==> src/rtl/brg_ctrl.sv <==
// brg_ctrl: baud-rate controller for the UART.
// Divisor writes arrive as two bytes (low, then high), are staged, and the new
// 16-bit divisor is applied only at a baud-period boundary so uart_clk never
// produces a runt cycle. Period P = 16 + div_active sys_clk cycles.
// Optional feature macro: BRG_CTRL_DONE_EN adds the cfg_done commit pulse.

module brg_ctrl #(
    parameter logic [15:0] RST_DIV = 16'h02F0
) (
    input  logic        sys_clk,
    input  logic        rst,
    input  logic        en,
    input  logic        wr_en,
    input  logic        wr_addr,
    input  logic [7:0]  wr_data,
    output logic [15:0] div_active,
    output logic        cfg_busy,
    output logic        uart_clk,
    output logic        baud_tick
`ifdef BRG_CTRL_DONE_EN
    ,
    output logic        cfg_done
`endif
);

    // IDLE: generator off; RUN: counting, nothing staged; PEND: counting with
    // a committed divisor waiting for the period wrap.
    typedef enum logic [1:0] {
        IDLE = 2'd0,
        RUN  = 2'd1,
        PEND = 2'd2
    } state_t;

    state_t      state_q;
    state_t      state_nxt;

    logic [16:0] cnt_q;
    logic [16:0] cnt_nxt;
    logic [7:0]  lo_stage_q;
    logic [7:0]  lo_stage_nxt;
    logic [15:0] pend_div_q;
    logic [15:0] pend_div_nxt;
    logic        pend_q;
    logic        pend_nxt;
    logic [15:0] div_nxt;

    logic        lo_wr;
    logic        hi_wr;
    logic        wrap;
    logic        commit;

    logic [16:0] period_cur;
    logic [16:0] last_cur;
    logic [16:0] period_nxt;
    logic [16:0] last_nxt;
    logic [16:0] half_nxt;

    logic        uart_clk_nxt;
    logic        baud_tick_nxt;

    // Decode register writes and the period arithmetic for the divisor in use.
    always_comb begin
        lo_wr      = wr_en & ~wr_addr;
        hi_wr      = wr_en & wr_addr;
        period_cur = {1'b0, div_active} + 17'd16;
        last_cur   = period_cur - 17'd1;
        wrap       = (cnt_q == last_cur);
    end

    // Next-state logic: decides when a staged divisor commits and which state
    // the generator moves to.
    always_comb begin
        commit    = 1'b0;
        state_nxt = IDLE;

        case (state_q)
            IDLE: begin
                // Counter is parked at 0 here, so with en high the wrap
                // cannot occur this cycle; only a disabled generator commits.
                commit = pend_q & ~en;
            end
            RUN: begin
                commit = 1'b0;
            end
            PEND: begin
                commit = ~en | wrap;
            end
            default: begin
                commit = pend_q & ~en;
            end
        endcase

        if (hi_wr) begin
            pend_nxt = 1'b1;
        end else if (commit) begin
            pend_nxt = 1'b0;
        end else begin
            pend_nxt = pend_q;
        end

        if (!en) begin
            state_nxt = IDLE;
        end else if (pend_nxt) begin
            state_nxt = PEND;
        end else begin
            state_nxt = RUN;
        end
    end

    // Datapath next values: staging registers, divisor, counter and the
    // output shape computed from the post-edge counter so outputs line up
    // with cnt after the same edge.
    always_comb begin
        lo_stage_nxt = lo_wr ? wr_data : lo_stage_q;
        pend_div_nxt = hi_wr ? {wr_data, lo_stage_q} : pend_div_q;
        div_nxt      = commit ? pend_div_q : div_active;

        if (!en) begin
            cnt_nxt = 17'd0;
        end else if (wrap) begin
            cnt_nxt = 17'd0;
        end else begin
            cnt_nxt = cnt_q + 17'd1;
        end

        period_nxt    = {1'b0, div_nxt} + 17'd16;
        last_nxt      = period_nxt - 17'd1;
        half_nxt      = (period_nxt + 17'd1) >> 1;

        uart_clk_nxt  = en & (cnt_nxt >= half_nxt);
        baud_tick_nxt = en & (cnt_nxt == last_nxt);
    end

    // State register for the generator FSM.
    always_ff @(posedge sys_clk) begin
        if (rst) begin
            state_q <= IDLE;
        end else begin
            state_q <= state_nxt;
        end
    end

    // Registered datapath and outputs; reset discards any staged divisor.
    always_ff @(posedge sys_clk) begin
        if (rst) begin
            cnt_q      <= 17'd0;
            lo_stage_q <= RST_DIV[7:0];
            pend_div_q <= RST_DIV;
            pend_q     <= 1'b0;
            div_active <= RST_DIV;
            uart_clk   <= 1'b0;
            baud_tick  <= 1'b0;
        end else begin
            cnt_q      <= cnt_nxt;
            lo_stage_q <= lo_stage_nxt;
            pend_div_q <= pend_div_nxt;
            pend_q     <= pend_nxt;
            div_active <= div_nxt;
            uart_clk   <= uart_clk_nxt;
            baud_tick  <= baud_tick_nxt;
        end
    end

    assign cfg_busy = pend_q;

`ifdef BRG_CTRL_DONE_EN
    // One-cycle pulse following every commit edge.
    always_ff @(posedge sys_clk) begin
        if (rst) begin
            cfg_done <= 1'b0;
        end else begin
            cfg_done <= commit;
        end
    end
`endif

endmodule

==> config.mk <==
export PLATFORM = ihp-sg13g2
export DESIGN_NAME = brg_ctrl
export DESIGN_NICKNAME = d
export VERILOG_FILES = /design/src/rtl/brg_ctrl.sv
export SDC_FILE = /design/constraint.sdc
export NUM_CORES = 1
export LEC_CHECK = 0
export ABC_AREA = 1
export BUFFER_PORTS_ARGS = -buffer_cell sg13g2_buf_4
export CORE_UTILIZATION = 50
export CTS_BUF_LIST = sg13g2_buf_4 sg13g2_buf_8 sg13g2_buf_16
export DETAILED_ROUTE_END_ITERATION = 7
export PLACE_DENSITY = 0.79
export SLEW_MARGIN = 20
export SYNTH_ARGS = -nofsm -noshare
export SYNTH_HDL_FRONTEND = slang
export SYNTH_SLANG_ARGS = --single-unit
==> constraint.sdc <==
create_clock -name sys_clk -period 9.4 [get_ports sys_clk]
set_clock_uncertainty 0.2 [all_clocks]
set_input_delay 1.88 -clock sys_clk [delete_from_list [all_inputs] [get_ports sys_clk]]
set_output_delay 1.88 -clock sys_clk [all_outputs]
set_load 0.1 [all_outputs]
[Yosys cells after proc, flatten, opt, wreduce, memory -nomap -nowiden]
Cells that the tools add are included.
Storage, ports and cells
  word-level logic and storage cells: 35
  bits in registers: 62
  input bits: 13
  output and inout bits: 19
Operators by class
  eq/ne operators: 4
  bitwise gates (word level): 8
  add/subtract/negate cells: 6
  reduce and logical (&&, ||, !) cells: 1
  muxes and demuxes: 7
  $lt $le $gt $ge: 1
Operator list (number)
  $add 16x5->17 const B: 2
  $add 17x1->17 const B: 2
  $eq 17x17->1: 2
  $mux 17: 2
  $sub 17x1->17 const B: 2
  $ge 17x16->1: 1
  $mux 16: 1
  $and 1x1->1: 5
  $eq 2x1->1 const B: 1
  $eq 2x2->1 const B: 1
  $mux 1: 2
  $mux 2: 1
  $not 1->1: 2
  $pmux 1 s2: 1
  $reduce_or 2->1: 1
  $or 1x1->1: 1

[Longest topological paths before layout]
Gate-level depths: netlist of the first run.
  depth after elaboration: 10
  mapped depth: 44

[Least setup slack after synthesis of the first run]
Ideal clock, no wire load.
  path type: input to register
  start: input port en
  end: register uart_clk
  path buffers: 5
  cell stages on the path: 25
  arrival: 3.688 ns
  setup slack: 5.388 ns
  required time: 9.075 ns
  library setup time: 0.125 ns
  cells stage by stage: a21oi_1 > a21o_1 > buf_2 > nand2_2 > buf_8 > buf_16 > nand2_1 > o21ai_1 > buf_2 > nor3_2 > nand4_1 > nor3_2 > nand4_1 > buf_4 > nor2_2 > nand2_1 > nand2_1 > nand2_2 > nand2_2 > nand2_1 > nor2_2 > nand2_2 > nand2_2 > nand2_2 > a21oi_2
On the way
  word-level cells in the longest chain between the ends: 8
  elaborated cells between the ends (all ways): 10
  classes of those cells: add/sub (2); order compare (1); mux (3); bitwise (4)
Ends and longest elaborated chain
  start, declared: RTL line 12  | input logic en,
  $not 1->1 (no source line)
  $and 1x1->1 or $or 1x1->1 (tied branches): RTL line 80, 89, 86
  $pmux 1 s2: RTL line 76  | case (state_q)
  $mux 16: RTL line 116  | div_nxt = commit ? pend_div_q : div_active;
  $add 16x5->17: RTL line 126  | period_nxt = {1'b0, div_nxt} + 17'd16;
  $add 17x1->17: RTL line 128  | half_nxt = (period_nxt + 17'd1) >> 1;
  $ge 17x16->1: RTL line 130  | uart_clk_nxt = en & (cnt_nxt >= half_nxt);
  $and 1x1->1 *: RTL line 130
  end signal, assigned: RTL line 159  | uart_clk <= uart_clk_nxt;
  end, declared: RTL line 18  | output logic uart_clk,
Mark *: on every way between the ends. The rest lies on a longest branch, timed or not.
A chain may end at the register's enable or synchronous reset.

[Worst setup path in the final report of the first run]
  start: register div_active[1]
  end: register uart_clk
On the way
  word-level cells in the longest chain between the ends: 10
  elaborated cells between the ends (all ways): 12
  classes of those cells: add/sub (4); order compare (1); eq/ne (1); mux (4); bitwise (2)
Ends and longest elaborated chain
  start, declared: RTL line 16  | output logic [15:0] div_active,
  start signal, assigned: RTL line 158  | div_active <= div_nxt;
  $add 16x5->17: RTL line 65  | period_cur = {1'b0, div_active} + 17'd16;
  $sub 17x1->17: RTL line 66  | last_cur = period_cur - 17'd1;
  $eq 17x17->1: RTL line 67  | wrap = (cnt_q == last_cur);
  $or 1x1->1: RTL line 86  | commit = ~en | wrap;
  $pmux 1 s2: RTL line 76
  $mux 16: RTL line 116
  $add 16x5->17: RTL line 126
  $add 17x1->17: RTL line 128
  $ge 17x16->1 *: RTL line 130
  $and 1x1->1 *: RTL line 130
Marked as above.

==> impl_metrics.tcl, run 1 <==
set metrics [dict create \
    leakage_uw 0.415 \
    cts_sinks 62 \
    synth_top_area_cell "dfrbpq_1" \
    arrival_ns 4.49 \
    n_tap_cell 0 \
    gp_congestion 0.486 \
    startpoint "div_active[1]$_SDFF_PP0_" \
    drt_iter0_markers 279 \
    grt_pass1_vias 3973 \
    postCtsSetupBuffers 0 \
    grt_max_degree 17 \
    clk_latency_ns 0.45 \
    ys_warn_count 1 \
    drv_cap 0 \
    wl_per_cell_um 20.3 \
    endpoint_kind "flip-flop" \
    violations "max-fanout violations" \
    drc 0 \
    layout.nets 743 \
    whs_ns 0.0965 \
    vias_per_cell 5.53 \
    synth_seq_area_share 0.384 \
    hold_viol 0 \
    avgSynthCellArea_um2 12.6 \
    n_antenna_cell 0 \
    grt_pass1_wl_um 24500 \
    path_class "flip-flop to flip-flop" \
    slew_viol_final 0 \
    p_per_area_mw_per_mm2 91.6 \
    reg2reg_from "div_active[1]$_SDFF_PP0_" \
    r2r_end "uart_clk$_SDFF_PP0_" \
    ir_worst_vdd_uv 2580 \
    drv_fanout 1 \
    ys_top_cells_by_count "nand2_1 (109), inv_1 (91), nor2_1 (83), dfrbpq_1 (62)" \
    rows 32 \
    syn_inst 627 \
    synth_top_area_frac 0.384 \
    dp.final_hpwl_um 11900 \
    fin_crit_sh 0.463 \
    p_total_uw 862 \
    synth_ff_type "dfrbpq_1" \
    worstMarginPinSlew_ns 0.397 \
    endpoint "uart_clk$_SDFF_PP0_" \
    synth.most_common_cell "nand2_1" \
    muxShareOfSynthArea 0 \
    clkSlewWorstSetupHoldPaths_ns 0.04 \
    numCtsBuffers 17 \
    reg2regPathDepth 32 \
    grt_remaining_overflow 0 \
    grt_use_total 0.0821 \
    cts_root_buf "buf_4" \
    die_h_um 161 \
    ant_nets 0 \
    status "complete, but fails checks" \
    synthDistinctLibCells 29 \
    htreeDepth 4 \
    rsz0062_at_grt "false" \
    r2r_setup_slack_ns 5.05 \
    cts_tree "done" \
    synth_xor_area_frac 0.0917 \
    syn-cell-area_mm2 0.00791 \
    ys_ff_latch 62 \
    dr.pass1.iters 5 \
    die_w_um 161 \
    cts_hold_buffers 0 \
    vias 4036 \
    fill_cells 802 \
    die_area_mm2 0.0259 \
    crit_top_cell "nand2_2" \
    fmax_mhz 230 \
    cp-start-kind "flip-flop" \
    worstPathRequired_ns 9.53 \
    antenna_found_initial 0 \
    fin_setup_tns_ns 0 \
    synth_compound_area_frac 0.107 \
    routed_wl_um 14800 \
    crit_path_max_fanout 8 \
    yosys.area_share.simple 0.317 \
    area_growth_pct 18.9 \
    setup_viol 0 \
    cpMaxStageDelayCell "nand4_1" \
    drive_gt1_frac 0.115 \
    port_buffers 31 \
    hold_class "flip-flop to flip-flop" \
    min_period_ns 4.35 \
    cts_max_path_buffers 2 \
    initial_core_util 0.522 \
    critPathMaxStageDelay_ns 0.31 \
    ys_top_cells_by_area "dfrbpq_1 (38%), nand2_1 (10%), xnor2_1 (8.4%)" \
    relSlewSlack 0.842 \
    synth_comb_area_leader "simple AND/OR/NAND/NOR gates" \
    ioPinCount 32 \
    core_area_mm2 0.0152 \
    post_cts_resized 0 \
]
## power by group
part | internal, uW | switching (uW)
Sequential | 365 | 6.72
Combinational | 44.2 | 88.9
Clock | 260 | 96.3
Total | 670 | 192
## critical path: cells and delay by family, from the launching register on
kind                   cells  cell delay, ns
flip-flops                 1            0.25
AO/OA/AOI/OAI              2            0.26
AND/OR/NAND/NOR           28            3.15
buffers and inverters      2            0.36
## area by class of cell
cell class	count	area [um^2]	share of cell area
Multi-Input combinational cell	445	4080	0.434
Clock buffer	17	740	0.0786
Inverter	93	510	0.0542
Tie cell	62	450	0.0478
Clock inverter	2	10.9	0.00116
Sequential cell	62	3040	0.323
Timing Repair Buffer	49	581	0.0617
## flip-flops by register name, indices dropped and copies added, names as in the netlist
register	flops
uart_clk	1
baud_tick	1
lo_stage_q	8
state_q	2
cfg_busy	1
pend_div_q	16
cnt_q	17
div_active	16
## through the flow
step	util	instances	setup slack (ns)	cell area, um^2
final	0.621	730	5.05	9410
after global routing	0.621	730	4.60	9410
after CTS	0.621	730	5.11	9410
after detailed placement	0.572	711	4.75	8660
after global placement	0.572	711	4.92	8660
after floorplan	-	688	5.39	8360
## worst min path at each step
stage,start,to,slack (ns),depth (start not counted)
detailed placement,pend_div_q[12]$_SDFFE_PP0P_,pend_div_q[12]$_SDFFE_PP0P_,0.08,2
finish,pend_div_q[15]$_SDFFE_PP0P_,pend_div_q[15]$_SDFFE_PP0P_,0.1,2
CTS,pend_div_q[14]$_SDFFE_PP0P_,pend_div_q[14]$_SDFFE_PP0P_,0.10,2
global placement,pend_div_q[13]$_SDFFE_PP0P_,pend_div_q[13]$_SDFFE_PP0P_,0.08,2
floorplan,pend_div_q[15]$_SDFFE_PP0P_,pend_div_q[15]$_SDFFE_PP0P_,0.07,2
global route,pend_div_q[3]$_SDFFE_PP0P_,pend_div_q[3]$_SDFFE_PP0P_,0.12,2
## cells by family (layout without fill, tap and decap cells)
kind of cell           after synthesis  count (layout)
AO/OA/AOI/OAI                       92              92
XOR/XNOR                            50              50
buffers and inverters              119             161
flip-flops                          62              62
other                                1              62
AND/OR/NAND/NOR                    303             303
## cell usage in the layout, fill, tap and decap left out, types with 16 or more instances in the layout
master	n
nand2_1	109
inv_1	93
nor2_1	83
dfrbpq_1	62
tiehi	62
xnor2_1	46
o21ai_1	46
a21oi_1	43
nand3_1	32
buf_4	32
nor3_1	21
buf_1	18
nand2_2	17
buf_16	16
## metal layers
metal | wire length [um] | share of wire | global-route usage
Metal2 | 8220 | 0.56 | 0.221
Metal3 | 5880 | 0.40 | 0.117
Metal4 | 679 | 0.046 | 0.00228
Metal5 | 6 | 0.00041 | 0
Power figures use the tool's default switching activity.
==> run 2: changes to the inputs <==
ABC_AREA = 0   (was 1)
PLACE_DENSITY = 0.78   (was 0.79)
clock period = 4.5 ns   (was 9.4 ns; I/O delays follow)
==> run 2 against run 1 <==
Against the previous run:
- the flow still finishes with violations (max-fanout violations)
- clock-buffer cell count unchanged
- non-clock buffer count is 18 higher
- worst setup slack lost 4.1 ns
- via count up 23%
- synthesized cell count grew 7.5%
- global-route usage increased by 1.1 points
- wire length grew 33%
- first-iteration DRC count grew 58%
- sequential share of layout area shrank 3.9 points
- cell count grew 4.9%
- total power up 87%
- largest cell class unchanged
- largest power group is now the clock network
==> impl_metrics.tcl, run 2 <==
set metrics [dict create \
    status "complete, but fails checks" \
    violations "max-fanout violations" \
    cts_root_buf "buf_4" \
    mostFrequentLayoutCells "nand2_1 (76), nor2_1 (72), dfrbpq_1 (62), tiehi (62), mux2_1 (47)" \
    relSlewSlack 0.841 \
    largest_reg_flops 17 \
    cp.depth 17 \
    n_tap_cell 0 \
    rsz0062_at_grt "false" \
    vias 4967 \
    worstMarginPinSlew_ns 0.399 \
    htreeDepth 4 \
    cts_tree "done" \
    final_common_cell "nand2_1" \
    n_antenna_cell 0 \
    synth.most_common_cell "nand2_1" \
    slew_viol_final 0 \
    ioPinCount 32 \
    port_buffers 31 \
    synth_top_area_frac 0.324 \
    hold_class "flip-flop to flip-flop" \
    ir_worst_vdd_uv 5320 \
    drv_fanout 1 \
    ant_nets 0 \
    postCtsSetupBuffers 0 \
    reg2regPathDepth 17 \
    p_per_area_mw_per_mm2 151 \
    r2r_end "baud_tick$_SDFF_PP0_" \
    fin_crit_sh 0.784 \
    post-route-util 0.594 \
    die_w_um 172 \
    r2r_setup_slack_ns 0.97 \
    swShare 0.175 \
    synthDistinctLibCells 36 \
    cpMaxStageDelayCell "nand3_1" \
    leakage_uw 0.516 \
    path_cells "nand3_1 > buf_1 > nor4_1 > xnor2_1 > nor4_2 > and3_1 > a21oi_2 > buf_1 > buf_1 > mux2_1 > nor2_2 > nand2_1 > or4_1 > nor4_1 > a21o_1 > a221oi_1 > nor4_1" \
    avgSynthCellArea_um2 13.9 \
    numCtsBuffers 17 \
    p_switching_uw 283 \
    grt_pass1_wl_um 31500 \
    top_register "cnt_q" \
    fin_setup_tns_ns 0 \
    post_cts_resized 0 \
    min_period_ns 3.53 \
    core_area_mm2 0.0180 \
    hold_path_end "pend_div_q[0]$_SDFFE_PP0P_" \
    pwr-share-comb 0.070 \
    fmax_mhz 283 \
    route.metal3.wl_um 8050 \
    top_regs "cnt_q x17, div_active x16, pend_div_q x16" \
    hold_viol 0 \
    cp_num_buf_inv 3 \
    syn_inst 674 \
    drt_iter0_markers 442 \
    crit_path_max_fanout 7 \
    cts_max_path_buffers 2 \
    path_class "flip-flop to flip-flop" \
    critPathMaxStageDelay_ns 0.27 \
    drv_cap 0 \
    antenna_found_initial 0 \
    p_clk_frac 0.465 \
    ys_warn_count 1 \
    wl_per_cell_um 25.7 \
    initial_core_util 0.520 \
    clkSlewWorstSetupHoldPaths_ns 0.04 \
    whs_ns 0.0941 \
    hold_path_depth 2 \
    setup_viol 0 \
    synth_seq_area_share 0.324 \
    seq_power_share 0.464 \
    grt_use_total 0.0935 \
    synth_top_area_cell "dfrbpq_1" \
    area_growth_pct 14.3 \
    grt_pass1_vias 4799 \
    wl_metal4_um 1460 \
    ys_ff_latch 62 \
    layout.cells.non_filler 766 \
    grt_max_degree 17 \
    synth_ff_type "dfrbpq_1" \
    die_area_mm2 0.0295 \
    layout.nets 779 \
    arrival_ns 3.65 \
    dp.final_hpwl_um 15900 \
    worstPathRequired_ns 4.62 \
    gp_congestion 0.525 \
    routed_wl_um 19700 \
    cp-start-kind "flip-flop" \
    cp_top_family "simple AND/OR/NAND/NOR gates" \
    wl_metal2_um 10100 \
    clk_latency_ns 0.47 \
    endpoint_kind "flip-flop" \
    p_int_uw 1330 \
    p_total_uw 1620 \
    die_h_um 172 \
    cts_sinks 62 \
    cts_hold_buffers 0 \
    min_from "lo_stage_q[0]$_SDFFE_PP0P_" \
    reg2reg_from "div_active[8]$_SDFF_PP0_" \
    dr.max_layer_used "Metal5" \
    rows 35 \
    ys_top_cells_by_count "nand2_1 (76), nor2_1 (72), dfrbpq_1 (62), mux2_1 (47), a21oi_1 (46)" \
    vias_per_cell 6.48 \
    drc 0 \
    syn-cell-area_mm2 0.00937 \
    ys_top_cells_by_area "dfrbpq_1 (32%), mux2_1 (9.1%), xnor2_1 (6.2%)" \
    dr.pass1.iters 5 \
    dp.cells 747 \
    drive_gt1_frac 0.0783 \
    grt_remaining_overflow 0 \
]
==> run 2: cells by family (layout without fill, tap and decap cells) <==
kind of cell / count (synthesis) / after routing / share of synthesized area
other cells: 1 / 62 / 0.000775
mux: 47 / 47 / 0.0910
xor+xnor: 58 / 58 / 0.0899
simple gates: 325 / 325 / 0.306
compound gates: 105 / 105 / 0.115
buf+inv: 76 / 107 / 0.0730
flops: 62 / 62 / 0.324
==> run 2: final cells by class <==
| type | instances | area [um^2] |
|---|---|---|
| Inverter | 21 | 116 |
| Sequential cell | 62 | 3040 |
| Fill cell | 989 | 7330 |
| Clock buffer | 17 | 740 |
| Timing Repair Buffer | 67 | 711 |
| Tie cell | 62 | 450 |
| Multi-Input combinational cell | 535 | 5640 |
| Clock inverter | 2 | 10.9 |
==> run 2: power groups by stage <==
stage	combinational [uW]	clock, uW	sequential, uW
2_1_floorplan	84.6	0	761
3_3_place_gp	109	0	758
3_5_place_dp	111	0	758
4_1_cts	111	765	751
5_1_grt	124	792	752
6_report	114	752	751
==> run 2: worst max-delay path by stage <==
stage                                  start              endpoint  slack, ns
global placement    div_active[8]$_SDFF_PP0_   uart_clk$_SDFF_PP0_       1.27
floorplan           div_active[5]$_SDFF_PP1_  baud_tick$_SDFF_PP0_       1.42
detailed placement  div_active[8]$_SDFF_PP0_  baud_tick$_SDFF_PP0_       1.02
CTS                 div_active[8]$_SDFF_PP0_  baud_tick$_SDFF_PP0_       1.01
finish              div_active[8]$_SDFF_PP0_  baud_tick$_SDFF_PP0_       0.97
global route        div_active[6]$_SDFF_PP1_  baud_tick$_SDFF_PP0_       0.77
==> run 2: worst reg2reg max path, delay by kind of cell (launching register included) <==
family | cells | stage delay [ns]
AND/OR/NAND/NOR | 9 | 1.63
XOR/XNOR | 1 | 0.14
buffers and inverters | 3 | 0.54
AO/OA/AOI/OAI | 3 | 0.39
multiplexers | 1 | 0.23
flip-flops | 1 | 0.26
==> run 2: per-layer routing <==
layer,up-vias,GRT usage
Metal5,-,0
Metal4,5,0.00246
Metal3,248,0.137
Metal2,2255,0.247
Metal1,2459,-
==> run 2: per-stage QoR <==
step                      cell area, um^2  setup slack, ns
after global routing                10700            0.769
final                               10700            0.970
after global placement               9960             1.27
after floorplan                      9810             1.42
after CTS                           10700             1.01
after detailed placement             9960             1.02
==> run 3: changes to the inputs <==
clock period = 3.5 ns   (was 4.5 ns; I/O delays follow)
==> run 3 against run 2 <==
Against the previous run:
- the run still ends with max-fanout violations unresolved
- die area unchanged
- sequential power grew 28%
- worst hold slack better by 0.00086 ns
- total power is 29% higher
- critical path depth down 1
- worst setup slack worse by 0.70 ns
- global-route usage barely moved
- non-clock buffer count grew 12
- largest cell class unchanged
- highest routed layer unchanged
==> impl_metrics.tcl, run 3 (synthesized netlist as in run 2, its figures left out) <==
set metrics [dict create \
    fin_crit_sh 0.924 \
    arrival_ns 3.38 \
    hold_class "flip-flop to flip-flop" \
    fin_setup_tns_ns 0 \
    worstMarginPinSlew_ns 0.485 \
    clk_latency_ns 0.46 \
    top_register "cnt_q" \
    leakage_uw 0.510 \
    drv_fanout 1 \
    placed_cell_area_mm2 0.0100 \
    min_from "lo_stage_q[2]$_SDFFE_PP0P_" \
    cp_num_buf_inv 2 \
    violations "max-fanout violations" \
    drive_gt1_frac 0.0810 \
    initial_core_util 0.520 \
    numCtsBuffers 17 \
    die_h_um 172 \
    die_w_um 172 \
    worstPathRequired_ns 3.65 \
    cp-start-kind "flip-flop" \
    ant_nets 0 \
    cts_max_path_buffers 2 \
    drt_iter0_markers 458 \
    rsz0062_at_grt "false" \
    dp.cells 753 \
    grt_pass1_wl_um 31200 \
    cts_sinks 62 \
    n_tap_cell 0 \
    setup_viol 0 \
    hold_path_end "pend_div_q[2]$_SDFFE_PP0P_" \
    grt_use_total 0.0934 \
    crit_path_max_fanout 8 \
    cp_top_family "simple AND/OR/NAND/NOR gates" \
    cts_tree "done" \
    status "complete, but fails checks" \
    layout.nets 791 \
    clkSlewWorstSetupHoldPaths_ns 0.03 \
    r2r_setup_slack_ns 0.27 \
    reg2reg_from "div_active[0]$_SDFF_PP0_" \
    cpMaxStageDelayCell "nor4_2" \
    die_area_mm2 0.0295 \
    p_per_area_mw_per_mm2 193 \
    ir_worst_vdd_uv 4380 \
    drv_cap 0 \
    fill_cells 996 \
    hold_path_depth 2 \
    fmax_mhz 309 \
    drc 0 \
    min_period_ns 3.23 \
    grt_max_degree 17 \
    ioPinCount 32 \
    post-route-util 0.599 \
    cts_root_buf "buf_4" \
    mostFrequentLayoutCells "nand2_1 (76), nor2_1 (72), dfrbpq_1 (62), tiehi (62), mux2_1 (47)" \
    vias_per_cell 6.39 \
    post-place-ws_ns 0.300 \
    endpoint_kind "flip-flop" \
    routed_wl_um 19900 \
    post_cts_resized 0 \
    fin_ws_ns 0.265 \
    final_common_cell "nand2_1" \
    n_antenna_cell 0 \
    area_growth_pct 15.3 \
    rows 35 \
    port_buffers 31 \
    layout.cells.non_filler 778 \
    dr.pass1.iters 5 \
    core_area_mm2 0.0180 \
    path_class "flip-flop to flip-flop" \
    antenna_found_initial 0 \
    top_regs "cnt_q x17, div_active x16, pend_div_q x16" \
    critPathMaxStageDelay_ns 0.45 \
    dp.final_hpwl_um 15800 \
    cts_hold_buffers 0 \
    relSlewSlack 0.806 \
    vias 4971 \
    postCtsSetupBuffers 0 \
    wl_per_cell_um 25.6 \
    r2r_end "uart_clk$_SDFF_PP0_" \
    htreeDepth 4 \
    hold_viol 0 \
    slew_viol_final 0 \
    largest_reg_flops 17 \
    reg2regPathDepth 16 \
    gp_congestion 0.512 \
    grt_pass1_vias 4686 \
    grt_remaining_overflow 0 \
    path_cells "nor4_2 > buf_1 > nor4_2 > nand2_1 > mux2_1 > and3_1 > a21oi_2 > buf_2 > mux2_1 > or2_1 > a221oi_1 > and3_2 > nor3_1 > a22oi_1 > nand4_1 > and4_1" \
    final_area_mm2 0.0108 \
]
[run 3: changes by cell type in the layout (fill, tap and decap cells not counted), sizes merged]
cell / delta
buf: +12
[run 3: cell type report]
cell class	instances	area, um^2	area share
Multi-Input combinational cell	535	5640	0.522
Sequential cell	62	3040	0.281
Timing Repair Buffer	79	809	0.0749
Clock buffer	17	740	0.0685
Tie cell	62	450	0.0416
Inverter	21	116	0.0107
Clock inverter	2	10.9	0.00101
[run 3: tightest hold or removal path: cells and delay by family, from the launching register on]
| kind | cells | cell delay (ns) |
|---|---|---|
| AOI/OAI and AO/OA | 1 | 0.05 |
| DFF | 1 | 0.18 |
| and+or+nand+nor | 1 | 0.04 |
[run 3: stage by stage]
stage | hold WS [ns] | power, uW
3_5_place_dp | 0.0852 | 1120
3_3_place_gp | 0.0814 | 1120
2_1_floorplan | 0.0733 | 1090
4_1_cts | 0.0920 | 2100
6_report | 0.0950 | 2080
5_1_grt | 0.115 | 2150
[run 3: routing by layer]
layer / GRT usage / wire length [um] / vias up
Metal2: 0.244 / 10100 / 2233
Metal3: 0.137 / 8200 / 245
Metal1: - / - / 2486
Metal4: 0.00492 / 1550 / 7
Metal5: 0 / 36 / -
[run 3: worst max path at each step]
stage                                end  cells after the start  slack (ns)                     start
floorplan           baud_tick$_SDFF_PP0_                     19        0.42  div_active[5]$_SDFF_PP1_
CTS                 baud_tick$_SDFF_PP0_                     15        0.26  div_active[6]$_SDFF_PP1_
global route        baud_tick$_SDFF_PP0_                     15        0.07  div_active[0]$_SDFF_PP0_
finish               uart_clk$_SDFF_PP0_                     16        0.27  div_active[0]$_SDFF_PP0_
detailed placement  baud_tick$_SDFF_PP0_                     15        0.30  div_active[6]$_SDFF_PP1_
global placement     uart_clk$_SDFF_PP0_                     16        0.42  div_active[6]$_SDFF_PP1_
[run 3: power breakdown]
part | switching, uW | internal [uW]
clock | 266 | 700
sequential | 9.87 | 955
combinational | 91.7 | 61.4
